==> config.mk <==
export PLATFORM = ihp-sg13g2
export DESIGN_NAME = commit_unit
export DESIGN_NICKNAME = d
export VERILOG_FILES = /design/src/rtl/commit_unit.sv
export SDC_FILE = /design/constraint.sdc
export NUM_CORES = 1
export LEC_CHECK = 0
export BUFFER_PORTS_ARGS = -buffer_cell sg13g2_buf_2
export CORE_MARGIN = 20
export CORE_UTILIZATION = 54
export CTS_CLUSTER_SIZE = 8
export DETAILED_ROUTE_END_ITERATION = 10
export PLACE_DENSITY = 0.87
export SETUP_SLACK_MARGIN = 0.4
export SLEW_MARGIN = 20
export SYNTH_ARGS = -nofsm -noshare
export SYNTH_HDL_FRONTEND = slang
export SYNTH_SLANG_ARGS = --single-unit
export TNS_END_PERCENT = 50
==> constraint.sdc <==
create_clock -name clk -period 1.9 [get_ports clk]
set_clock_uncertainty 0.15 [all_clocks]
set_input_delay 0.38 -clock clk [delete_from_list [all_inputs] [get_ports clk]]
set_output_delay 0.38 -clock clk [all_outputs]
set_load 0.01 [all_outputs]
==> src/rtl/commit_unit.sv <==
// rtl/commit_unit.sv - ROB retire consumer: PRF write-back, freed-preg FIFO, commit counter
`ifndef RETIRE_WIDTH
`define RETIRE_WIDTH 45
`endif

module commit_unit #(
    parameter int FREE_Q_DEPTH = 8,
    parameter int CNT_WIDTH    = 32
) (
    input  logic                     clk,
    input  logic                     rst_n,
    input  logic [`RETIRE_WIDTH-1:0] retire0,
    input  logic [`RETIRE_WIDTH-1:0] retire1,
    output logic                     prf_we0,
    output logic [5:0]               prf_waddr0,
    output logic [31:0]              prf_wdata0,
    output logic                     prf_we1,
    output logic [5:0]               prf_waddr1,
    output logic [31:0]              prf_wdata1,
    output logic                     free_valid,
    output logic [5:0]               free_preg,
    input  logic                     free_ready,
    output logic                     commit_stall,
    output logic [CNT_WIDTH-1:0]     commit_count,
    output logic                     overflow_err
);
    localparam int PW = $clog2(FREE_Q_DEPTH);

    logic        v0, v1;
    logic [5:0]  old0, old1, rd0, rd1;
    logic [31:0] data0, data1;

    assign v0    = retire0[44];
    assign old0  = retire0[43:38];
    assign data0 = retire0[37:6];
    assign rd0   = retire0[5:0];
    assign v1    = retire1[44];
    assign old1  = retire1[43:38];
    assign data1 = retire1[37:6];
    assign rd1   = retire1[5:0];

    logic [5:0]    mem [FREE_Q_DEPTH];
    logic [PW-1:0] wr_ptr, rd_ptr;
    logic [PW:0]   count, count_next;
    logic [PW+1:0] space;
    logic          pop, req0, req1, has_a, has_b, drop;
    logic [5:0]    preg_a;

    assign free_valid = (count != '0);
    assign free_preg  = free_valid ? mem[rd_ptr] : 6'd0;

    // Slot A takes the oldest request; slot B only exists when both ports free a preg,
    // so running out of space always drops retire1 first.
    always_comb begin
        pop        = free_valid & free_ready;
        req0       = v0 && (old0 != 6'd0);
        req1       = v1 && (old1 != 6'd0);
        space      = (PW+2)'(FREE_Q_DEPTH) - {1'b0, count} + (PW+2)'(pop);
        has_a      = (req0 || req1) && (space != '0);
        has_b      = req0 && req1 && (space >= (PW+2)'(2));
        preg_a     = req0 ? old0 : old1;
        drop       = ((req0 || req1) && !has_a) || (req0 && req1 && !has_b);
        count_next = count + (PW+1)'(has_a) + (PW+1)'(has_b) - (PW+1)'(pop);
    end

    always_ff @(posedge clk) begin
        if (has_a) mem[wr_ptr] <= preg_a;
        if (has_b) mem[wr_ptr + PW'(1)] <= old1;
    end

    always_ff @(posedge clk or negedge rst_n) begin
        if (!rst_n) begin
            wr_ptr       <= '0;
            rd_ptr       <= '0;
            count        <= '0;
            commit_stall <= 1'b0;
            overflow_err <= 1'b0;
            commit_count <= '0;
            prf_we0      <= 1'b0;
            prf_waddr0   <= 6'd0;
            prf_wdata0   <= 32'd0;
            prf_we1      <= 1'b0;
            prf_waddr1   <= 6'd0;
            prf_wdata1   <= 32'd0;
        end else begin
            wr_ptr       <= wr_ptr + PW'(has_a) + PW'(has_b);
            rd_ptr       <= rd_ptr + PW'(pop);
            count        <= count_next;
            commit_stall <= (count_next > (PW+1)'(FREE_Q_DEPTH - 2));
            if (drop) overflow_err <= 1'b1;
            commit_count <= commit_count + CNT_WIDTH'(v0) + CNT_WIDTH'(v1);
            // Younger packet owns the register when both target the same rd.
            prf_we0      <= v0 && !(v1 && (rd1 == rd0));
            prf_we1      <= v1;
            if (v0) begin
                prf_waddr0 <= rd0;
                prf_wdata0 <= data0;
            end
            if (v1) begin
                prf_waddr1 <= rd1;
                prf_wdata1 <= data1;
            end
        end
    end
endmodule

==> ihp-sg13g2_excerpts/config.mk <==
# Excerpt of ihp-sg13g2/config.mk
# The design's config.mk overrides what is set with ?=.
export DONT_USE_CELLS += \
sg13g2_lgcp_1 \
sg13g2_sighold \
sg13g2_slgcp_1 \
sg13g2_dfrbp_2
export MIN_ROUTING_LAYER    ?= Metal2
export MAX_ROUTING_LAYER    ?= Metal5
==> ihp-sg13g2_excerpts/tech.lef <==
# Excerpt of ihp-sg13g2/lef/sg13g2_tech.lef
LAYER Metal1
  TYPE ROUTING ;
  DIRECTION HORIZONTAL ;
  PITCH 0.42 ;
  WIDTH 0.16 ;
END Metal1
LAYER Metal2
  TYPE ROUTING ;
  DIRECTION VERTICAL ;
  PITCH 0.48 ;
  WIDTH 0.20 ;
END Metal2
LAYER Metal3
  TYPE ROUTING ;
  DIRECTION HORIZONTAL ;
  PITCH 0.42 ;
  WIDTH 0.20 ;
END Metal3
LAYER Metal4
  TYPE ROUTING ;
  DIRECTION VERTICAL ;
  PITCH 0.48 ;
  WIDTH 0.20 ;
END Metal4
LAYER Metal5
  TYPE ROUTING ;
  DIRECTION HORIZONTAL ;
  PITCH 0.42 ;
  WIDTH 0.20 ;
END Metal5
# Excerpt of ihp-sg13g2/lef/sg13g2_stdcell.lef
SITE CoreSite
  CLASS CORE ;
  SIZE 0.48 BY 3.78 ;
END CoreSite
==> ihp-sg13g2_excerpts/setRC.tcl <==
# Excerpt of ihp-sg13g2/setRC.tcl
# Resistance in kohm and capacitance in pF, per um of wire. Final timing uses extracted values instead.
set_layer_rc -layer Metal2 -resistance 2.53519E-03 -capacitance 1.69121E-04
set_layer_rc -layer Metal3 -resistance 1.54329E-03 -capacitance 1.82832E-04
set_layer_rc -layer Metal4 -resistance 6.31424E-04 -capacitance 1.66454E-04
set_layer_rc -layer Metal5 -resistance 6.84051E-04 -capacitance 8.57431E-05
set_wire_rc -signal -resistance 2.07259E-03 -capacitance 1.73072E-04
set_wire_rc -clock -resistance 2.48603E-03 -capacitance 1.44812E-04
==> ihp-sg13g2_excerpts/cells.lib <==
/* Parts of the Liberty data used for synthesis and timing (excerpt, values as in the source).
   Cells: for some kinds of gate, the type with the most total area after synthesis. Some cells of
   the worst setup path after synthesis are included. Some of that path's arcs have their delay
   table, with only the index points near the path's slews and loads. Other cells, attributes and
   tables are omitted. */
/* ihp-sg13g2/lib/sg13g2_stdcell_typ_1p20V_25C.lib */
library (sg13g2_stdcell_typ_1p20V_25C) {
  delay_model : table_lookup;
  capacitive_load_unit (1,pf);
  leakage_power_unit : "1pW";
  time_unit : "1ns";
  voltage_unit : "1V";
  nom_temperature : 25;
  nom_voltage : 1.2;
  operating_conditions (sg13g2_stdcell_typ_1p20V_25C) {
    process : 1;
    temperature : 25;
    voltage : 1.2;
  }
  lu_table_template (TIMING_DELAY_7x7ds1) {
    variable_1 : input_net_transition;
    variable_2 : total_output_net_capacitance;
  }
  cell (sg13g2_a21oi_1) {
    area : 9.072;
    pin (Y) {
      direction : "output";
      function : "!((A1*A2)+B1)";
      max_capacitance : 0.3;
      timing () {
        related_pin : "A1";
        timing_sense : negative_unate;
        timing_type : combinational;
        cell_fall (TIMING_DELAY_7x7ds1) {
          index_1 ("0.0186, 0.0966");
          index_2 ("0.001, 0.0234, 0.039");
          values ( \
            "0.0394872, 0.134277, 0.198303", \
            "0.0686326, 0.176287, 0.240891" \
          );
        }
      }
    }
    pin (A1) {
      direction : "input";
      capacitance : 0.00301392;
      rise_capacitance : 0.00298592;
      fall_capacitance : 0.00304192;
    }
    pin (A2) {
      direction : "input";
      capacitance : 0.00304949;
      rise_capacitance : 0.00309582;
      fall_capacitance : 0.00300316;
    }
    pin (B1) {
      direction : "input";
      capacitance : 0.00287829;
      rise_capacitance : 0.0029488;
      fall_capacitance : 0.00280779;
    }
  }
  cell (sg13g2_buf_1) {
    area : 7.2576;
    cell_leakage_power : 110.317;
    pin (X) {
      direction : "output";
      function : "A";
      max_capacitance : 0.3;
    }
    pin (A) {
      direction : "input";
      capacitance : 0.00226339;
      rise_capacitance : 0.00229273;
      fall_capacitance : 0.00223405;
    }
  }
  cell (sg13g2_buf_8) {
    area : 23.5872;
    pin (X) {
      direction : "output";
      function : "A";
      max_capacitance : 2.4;
      timing () {
        related_pin : "A";
        timing_sense : positive_unate;
        timing_type : combinational;
        cell_fall (TIMING_DELAY_7x7ds1) {
          index_1 ("0.0186, 0.0966");
          index_2 ("0.001, 0.1872");
          values ( \
            "0.0630408, 0.128584", \
            "0.100198, 0.166951" \
          );
        }
      }
    }
    pin (A) {
      direction : "input";
      capacitance : 0.00856578;
      rise_capacitance : 0.00870885;
      fall_capacitance : 0.00842272;
    }
  }
  cell (sg13g2_dfrbpq_1) {
    area : 48.9888;
    cell_leakage_power : 510.516;
    pin (Q) {
      direction : "output";
      function : "IQ";
      max_capacitance : 0.3;
    }
    pin (CLK) {
      direction : "input";
      capacitance : 0.00276968;
      rise_capacitance : 0.00296935;
      fall_capacitance : 0.00253673;
    }
    pin (D) {
      direction : "input";
      capacitance : 0.00141962;
      rise_capacitance : 0.00140953;
      fall_capacitance : 0.00142972;
    }
    pin (RESET_B) {
      direction : "input";
      capacitance : 0.00508666;
      rise_capacitance : 0.00509659;
      fall_capacitance : 0.00507838;
    }
    ff (IQ,IQN) {
      clear : "RESET_B'";
      clocked_on : "CLK";
      next_state : "D";
    }
  }
  cell (sg13g2_mux2_1) {
    area : 18.144;
    cell_leakage_power : 246.339;
    pin (X) {
      direction : "output";
      function : "(!S*A0)+(S*A1)";
      max_capacitance : 0.3;
      timing () {
        related_pin : "A0";
        timing_sense : positive_unate;
        timing_type : combinational;
        cell_fall (TIMING_DELAY_7x7ds1) {
          index_1 ("0.0186, 0.0966, 0.174");
          index_2 ("0.001, 0.0234");
          values ( \
            "0.0971854, 0.171616", \
            "0.128783, 0.204304", \
            "0.152721, 0.23051" \
          );
        }
      }
    }
    pin (A0) {
      direction : "input";
      capacitance : 0.00278055;
      rise_capacitance : 0.00282301;
      fall_capacitance : 0.00273808;
    }
    pin (A1) {
      direction : "input";
      capacitance : 0.00288461;
      rise_capacitance : 0.0029269;
      fall_capacitance : 0.00284232;
    }
    pin (S) {
      direction : "input";
      capacitance : 0.00505031;
      rise_capacitance : 0.00509659;
      fall_capacitance : 0.00500403;
    }
  }
  cell (sg13g2_nand3_1) {
    area : 9.072;
    cell_leakage_power : 87.1848;
    pin (Y) {
      direction : "output";
      function : "!(A*B*C)";
      max_capacitance : 0.3;
      timing () {
        related_pin : "B";
        timing_sense : negative_unate;
        timing_type : combinational;
        cell_rise (TIMING_DELAY_7x7ds1) {
          index_1 ("0.0186, 0.0966, 0.174");
          index_2 ("0.001, 0.0234");
          values ( \
            "0.0295372, 0.0930953", \
            "0.057047, 0.136423", \
            "0.0721303, 0.171405" \
          );
        }
      }
    }
    pin (A) {
      direction : "input";
      capacitance : 0.00287977;
      rise_capacitance : 0.00291574;
      fall_capacitance : 0.0028438;
    }
    pin (B) {
      direction : "input";
      capacitance : 0.00300949;
      rise_capacitance : 0.00311491;
      fall_capacitance : 0.00290407;
    }
    pin (C) {
      direction : "input";
      capacitance : 0.00297917;
      rise_capacitance : 0.00310025;
      fall_capacitance : 0.00285809;
    }
  }
  cell (sg13g2_o21ai_1) {
    area : 9.072;
    pin (Y) {
      direction : "output";
      function : "!((A1+A2)*B1)";
      max_capacitance : 0.3;
      timing () {
        related_pin : "A2";
        timing_sense : negative_unate;
        timing_type : combinational;
        cell_rise (TIMING_DELAY_7x7ds1) {
          index_1 ("0.0186, 0.0966");
          index_2 ("0.001, 0.0234, 0.039");
          values ( \
            "0.0584838, 0.216364, 0.323736", \
            "0.0878974, 0.251992, 0.359716" \
          );
        }
      }
    }
    pin (A1) {
      direction : "input";
      capacitance : 0.00337155;
      rise_capacitance : 0.00346418;
      fall_capacitance : 0.00327892;
    }
    pin (A2) {
      direction : "input";
      capacitance : 0.0033406;
      rise_capacitance : 0.00352754;
      fall_capacitance : 0.00315366;
    }
    pin (B1) {
      direction : "input";
      capacitance : 0.00320963;
      rise_capacitance : 0.00329962;
      fall_capacitance : 0.00311964;
    }
  }
  cell (sg13g2_or4_1) {
    area : 14.5152;
    pin (X) {
      direction : "output";
      function : "(A+B+C+D)";
      max_capacitance : 0.3;
      timing () {
        related_pin : "A";
        timing_sense : positive_unate;
        timing_type : combinational;
        cell_fall (TIMING_DELAY_7x7ds1) {
          index_1 ("0.0186, 0.0966, 0.174");
          index_2 ("0.001, 0.0234");
          values ( \
            "0.186325, 0.273292", \
            "0.21251, 0.299456", \
            "0.231399, 0.318971" \
          );
        }
      }
    }
    pin (A) {
      direction : "input";
      capacitance : 0.00258785;
      rise_capacitance : 0.00260102;
      fall_capacitance : 0.00257468;
    }
    pin (B) {
      direction : "input";
      capacitance : 0.00249715;
      rise_capacitance : 0.00253225;
      fall_capacitance : 0.00246206;
    }
    pin (C) {
      direction : "input";
      capacitance : 0.00246439;
      rise_capacitance : 0.00251537;
      fall_capacitance : 0.00241342;
    }
    pin (D) {
      direction : "input";
      capacitance : 0.00238229;
      rise_capacitance : 0.00248657;
      fall_capacitance : 0.00227801;
    }
  }
  cell (sg13g2_xnor2_1) {
    area : 14.5152;
    cell_leakage_power : 194.767;
    pin (Y) {
      direction : "output";
      function : "!(A^B)";
      max_capacitance : 0.3;
    }
    pin (A) {
      direction : "input";
      capacitance : 0.00562179;
      rise_capacitance : 0.00565498;
      fall_capacitance : 0.0055886;
    }
    pin (B) {
      direction : "input";
      capacitance : 0.00508831;
      rise_capacitance : 0.00510961;
      fall_capacitance : 0.00506701;
    }
  }
}
### Yosys cells after proc, flatten, opt, wreduce, memory -nomap -nowiden

Memories as Yosys holds them, arrays and structs flattened.
Cells that the tools add are included.

| cells by class | value |
|---|---|
| add/sub/neg operators | 11 |
| order comparisons | 2 |
| eq/ne operators | 1 |
| muxes and demuxes | 6 |
| bitwise gates (word level) | 1 |
| reduce and logical (&&, ||, !) cells | 18 |

Operators by type and width:

| kind | number |
|---|---|
| adder 32 x 1 -> 32 bit | 2 |
| two-way mux 6 bit | 2 |
| nonzero test 6 bit | 2 |
| adder 3 x 1 -> 3 bit | 3 |
| logical AND 1 bit | 9 |
| adder 4 x 1 -> 4 bit | 2 |
| equality test 6 bit | 1 |
| adder 5 x 1 -> 5 bit | 1 |
| greater-or-equal comparator 5 x 2 -> 1 bit, second input constant | 1 |
| nonzero test 5 bit | 1 |
| subtractor 4 x 4 -> 5 bit, first input constant | 1 |
| greater-than comparator 4 x 3 -> 1 bit, second input constant | 1 |
| two-way mux 1 bit | 4 |
| nonzero test 4 bit | 1 |
| subtractor 4 x 1 -> 4 bit | 1 |
| adder 3 x 1 -> 3 bit, second input constant | 1 |
| logical NOT 1 bit | 3 |
| logical OR 1 bit | 2 |
| bitwise AND 1 bit | 1 |

| word-level totals | value |
|---|---|
| register bits after elaboration | 122 |
| bits in writable memories | 48 |
| input port bits | 93 |
| output and inout port bits | 119 |
| word-level logic and storage cells | 52 |
| memories | 1 |

Memories:

| name | depth | bits a word | read ports | clocked after Yosys merged registers in | write ports | line | RTL |
|---|---|---|---|---|---|---|---|
| mem | 8 | 6 | 1 | 0 | 2 | 42 | `logic [5:0] mem [FREE_Q_DEPTH];` |

### Logic depth before layout (Yosys ltp)

| depth | value |
|---|---|
| word-level depth | 9 |
| depth in mapped cells | 11 |
| gate-level depth less buffers | 6 |

### Least setup slack after synthesis

Ideal clock, no wire load.

| timing | value |
|---|---|
| path type | input to register |
| start | input retire1[42] |
| end | memory mem[1][3] |
| setup time | 0.122 ns |
| arrival time | 1.488 ns |
| data required time | 1.628 ns |
| path slack | 0.140 ns |
| stages on the path | 10 |
| buffers on the path | 4 |
| path through | buf_8 > or4_1 > o21ai_1 > buf_4 > a21oi_1 > buf_4 > nand3_1 > buf_1 > mux2_1 > mux2_1 |

RTL lines:

| what | line | RTL |
|---|---|---|
| from (decl) | 13 | `` input logic [`RETIRE_WIDTH-1:0] retire1, `` |
| to (decl) | 42 |  |

### Worst setup path after layout

| timing | value |
|---|---|
| start | register rd_ptr[2] |
| end | output free_preg[2] |

| on the way | value |
|---|---|
| longest elaborated chain between the ends | 2 |

Ends and longest elaborated chain:

| what | line | RTL |
|---|---|---|
| from (decl) | 43 | `logic [PW-1:0] wr_ptr, rd_ptr;` |
| from (signal assigned) | 87 | `rd_ptr <= rd_ptr + PW'(pop);` |
| memory (8 x 6 bit) | -- |  |
| two-way mux 6 bit | 50 | `assign free_preg = free_valid ? mem[rd_ptr] : 6'd0;` |
| to (decl) | 21 | `output logic [5:0] free_preg,` |

No other way between the ends.

### Use of the excerpt's cells after synthesis

Instances and area:

| cell type | number | area of all instances (um^2) |
|---|---|---|
| dfrbpq_1 | 170 | 8,328.1 |
| mux2_1 | 153 | 2,776.0 |
| xnor2_1 | 35 | 508.0 |
| nand3_1 | 27 | 244.9 |
| buf_1 | 32 | 232.2 |
| buf_8 | 8 | 188.7 |
| a21oi_1 | 17 | 154.2 |
| o21ai_1 | 15 | 136.1 |
| or4_1 | 2 | 29.0 |
| other types (27) | 188 | 2,267.9 |
| all cells | 647 | 14,865.3 |

### Cell delays on the worst setup path before layout

Ideal clock, no wire load.

| launch | value |
|---|---|
| path type | input to register |
| arrival at the input port | 0.3800 ns |

Arc by arc:

| cell type | pins | edges | slew at the input (ns) | fanout | load (pF) | arc delay (ns) |
|---|---|---|---|---|---|---|
| buf_8 | A->X | fall->fall | 0.0000 | 10 | 0.0277 | 0.0636 |
| or4_1 | A->X | fall->fall | 0.0253 | 1 | 0.0032 | 0.1969 |
| o21ai_1 | A2->Y | fall->rise | 0.0426 | 1 | 0.0039 | 0.0879 |
| buf_4 | A->X | rise->rise | 0.0780 | 9 | 0.0294 | 0.1260 |
| a21oi_1 | A1->Y | rise->fall | 0.0480 | 1 | 0.0036 | 0.0618 |
| buf_4 | A->X | fall->fall | 0.0463 | 10 | 0.0284 | 0.0949 |
| nand3_1 | B->Y | fall->rise | 0.0371 | 1 | 0.0023 | 0.0400 |
| buf_1 | A->X | rise->rise | 0.0399 | 6 | 0.0306 | 0.1446 |
| mux2_1 | S->X | rise->fall | 0.1327 | 1 | 0.0027 | 0.1870 |
| mux2_1 | A0->X | fall->fall | 0.0356 | 1 | 0.0014 | 0.1055 |

| at the end point | value |
|---|---|
| arrival time | 1.4882 ns |
| data required time | 1.6283 ns |
| path slack | 0.1401 ns |

==> summary.md <==
| Metric | Value |
|---|---|
| Minimum clock period | `1700 ps` |
| Vias post-DR | `roughly 6700` |
| Power density cells | `678 nW/µm²` |
| Critical-path top delay cell | `mux4_1` |
| Tot GR Track Use | `between 10 and 15%` |
| Final instance area | `19800 µm²` |
| Pins over their fanout limit | `1` |
| Relative slew slack | `between 80% and 90%` |
| Metal2 Wirelength | `21000 µm` |
| WL/cell | `36.7 µm` |
| Multi-input gate area in the final layout | `6000 µm²` |
| Netlist cell types | `36` |
| Core area | `around 27000 µm²` |
| Routed Metal3 length | `16100 µm` |
| # rows | `between 40 and 50` |
| Top-count cell post-synth | `dfrbpq_1` |
| Clk root buf | `buf_8` |
| Share of layout cells above drive strength 1 | `33.4%` |
| Largest net degree at the start of global routing | `17` |
| Avg Synthesized Cell Area | `~23 µm²` |
| RSZ-0062 raised after global routing | `yes` |
| P&R area growth vs syn | `33.5%` |
| Top post-synthesis cells by area | `dfrbpq_1 (56%), mux2_1 (19%), xnor2_1 (3.4%), mux4_1 (3.1%), nand3_1 (1.6%)` |
| Final WL | `38800 µm` |
| Post-DP HPWL | `25800 µm` |
| Post-placement cell area | `approximately 17000 µm²` |
| First-pass GRT wire length | `51000 µm` |
| DRT antenna net count | `0` |
| CP Launch Type | `flip-flop` |
| GP Congestion | `~0.58` |
| CP required | `1370 ps` |
| CTS tree | `built` |
| Vias per inst | `6.37` |
| Synth top cells by count | `dfrbpq_1 (170), mux2_1 (153), xnor2_1 (35), buf_1 (32), nand3_1 (27)` |
| Mapped Cells | `647` |
| Die area | `42400 µm²` |
| Yosys top cell by area | `dfrbpq_1` |
| Max Cap Violations | `0` |
| Initial core utilization | `a little under three fifths` |
| Crit-path cells | `buf_8, mux4_1, nand2b_1, a21oi_2, buf_2` |
| Die Width | `between 200 and 250 µm` |
| Worst skew pair latency | `370 ps` |
| CTS Sinks | `between 150 and 200` |
| Sequential share of the synthesized area | `56.0%` |
| Leakage | `0.642 µW` |
| Worst vdd ir | `about 0.012 V` |
| CP Max Fanout | `6` |
| Dpl ws | `-128 ps` |
| Crit path DAT | `1170 ps` |
| Critical path type | `reg2out` |
| Initial antenna violation count | `0` |
| Final worst-path cycle share | `89.5%` |
| Inst Count DP | `~940` |
| Final Setup Violations | `0` |
| Fin. max-slew vios | `0` |
| Failing checks | `max-fanout violations` |
| Non-Filler Instances | `1056` |
| Drt initial violations | `443` |
| Worst-path clk slew | `30 ps` |
| Diode count | `0` |
| Port buffer count | `211` |
| Status | `finished with violations` |
| Final Hold Fails | `0` |
| Final worst slack | `199 ps` |
| Cell area after synthesis | `14900 µm²` |
| Number of global-route vias before repair | `6340` |
| Yosys warning count | `1` |
| Critical Path Sink Type | `primary output` |
| FF/Latch Area | `8350 µm²` |
| Metal4 Routed Length | `1620 µm` |
| Die height | `206 µm` |
| Htree depth | `5` |
| Hold Worst Slack | `49.2 ps` |
| # fillers | `978` |
| Initial DRT Pass Iterations | `5` |
| Maximum clock rate | `0.588 GHz` |
| Grt total ovfl | `0` |
| Final #Nets | `approximately 1100` |
| Synth Flop Type | `dfrbpq_1` |
| Remaining DRCs | `0` |
| CTS buffer count | `49` |
| Worst slew pin tran | `259 ps` |
| Synth top area share | `between 50% and 60%` |
| N_taps | `0` |
| FF+latch count, synth | `170` |
| Worst Hold Class | `in2reg` |
| I/O pins | `212` |
| CP max stage delay | `approximately 240 ps` |
| Maximum buffer depth of the clock tree | `3` |
==> where the power goes <==
part           internal (µW)  total [µW]  switching (µW)
logic                   1880        3280            1390
clock network           2510        3740            1230
registers               5980        6430             453
total                  10400       13500            3070
==> critical path, delay by kind of cell, from the launching register on <==
family | cells | cell delay [ps]
flops | 1 | 220
buf+inv | 2 | 200
mux | 1 | 240
simple gates | 1 | 70
compound gates | 1 | 60
==> layer usage <==
layer	global-route usage, %	vias up	part of all wire (%)
Metal3	16.4	279	42
Metal2	28.8	3239	54
Metal4	0.117	8	4.2
Metal1	-	3203	-
Metal5	0	-	0.046
==> layout by cell type, fill, tap and decap left out, types with 3 or more instances in the layout <==
cell type	netlist	final
a21o_1	15	13
a21oi_1	17	9
a21oi_2	0	8
a221oi_1	4	4
and2_1	7	7
and3_2	0	3
and4_1	5	4
buf_1	32	99
buf_16	0	18
buf_2	10	223
buf_4	6	10
buf_8	8	51
dfrbpq_1	170	160
dfrbpq_2	0	10
dlygate4sd3_1	0	7
inv_1	11	20
mux2_1	153	152
mux4_1	12	12
nand2_1	24	17
nand2_2	1	8
nand2b_1	11	11
nand3_1	27	27
nand3b_1	4	4
nand4_1	16	16
nor2_1	14	9
nor2_2	1	6
nor2b_1	6	5
nor3_1	7	4
nor3_2	2	5
nor4_2	2	3
o21ai_1	15	15
or2_1	6	6
tiehi	1	48
xnor2_1	35	35
xor2_1	12	12
==> layout make-up <==
cell class,count,area share [%]
clock buffers,49,7.58
clock inverters,10,0.274
inverters,11,0.366
multi-input cells,409,30.2
flip-flops and latches,170,42.1
tie cells,48,1.76
repair buffers,359,17.7
==> cell families after synthesis <==
logic type / Yosys count / share of synthesized area (%)
DFF: 170 / 56.0
muxes: 165 / 21.8
and+or+nand+nor: 144 / 9.39
buffers and inverters: 67 / 4.43
AOI/OAI and AO/OA: 53 / 3.77
xor gates and xnor gates: 47 / 4.59
other: 1 / 0.0488
==> stage by stage <==
stage	TNS, ps	power, µW	util [%]
after global routing	0	13900	73.7
after floorplan	0	8320	-
after global placement	-188	9100	64.3
final	0	13500	73.7
after detailed placement	-1770	9220	64.3
after CTS	0	13100	71.5
==> worst paths after layout <==
path                                  start               end  slack [ps]  cells after the start
min                             retire0[10]     prf_wdata0[4]          50                      2
max reg2reg                commit_count[15]  commit_count[30]         320                      7
max                               rd_ptr[2]      free_preg[2]         200                      5
min reg2reg                commit_count[21]  commit_count[21]         140                      1
max in group asynchronous             rst_n           prf_we0         920                      3
min in group asynchronous             rst_n     prf_wdata0[8]         330                      2
==> sequential cells by signal, indices dropped and copies added, names as in the netlist <==
| name | cells |
|---|---|
| prf_wdata0 | 32 |
| commit_count | 32 |
| commit_stall | 1 |
| count | 4 |
| wr_ptr | 3 |
| mem | 48 |
| prf_we0 | 1 |
| prf_wdata1 | 32 |
| prf_waddr1 | 6 |
| prf_we1 | 1 |
| prf_waddr0 | 6 |
| overflow_err | 1 |
| rd_ptr | 3 |
==> repair_timing <==
action / CTS / global route
hold endpoints to repair: 0 / 7
pin swaps: 9 / 26
endpoints found under the setup margin: 73 / 73
resized for setup: 38 / 45
hold buffers: 0 / 7
setup buffers: 19 / 30
No activity file was read; power rests on OpenSTA's default activity.
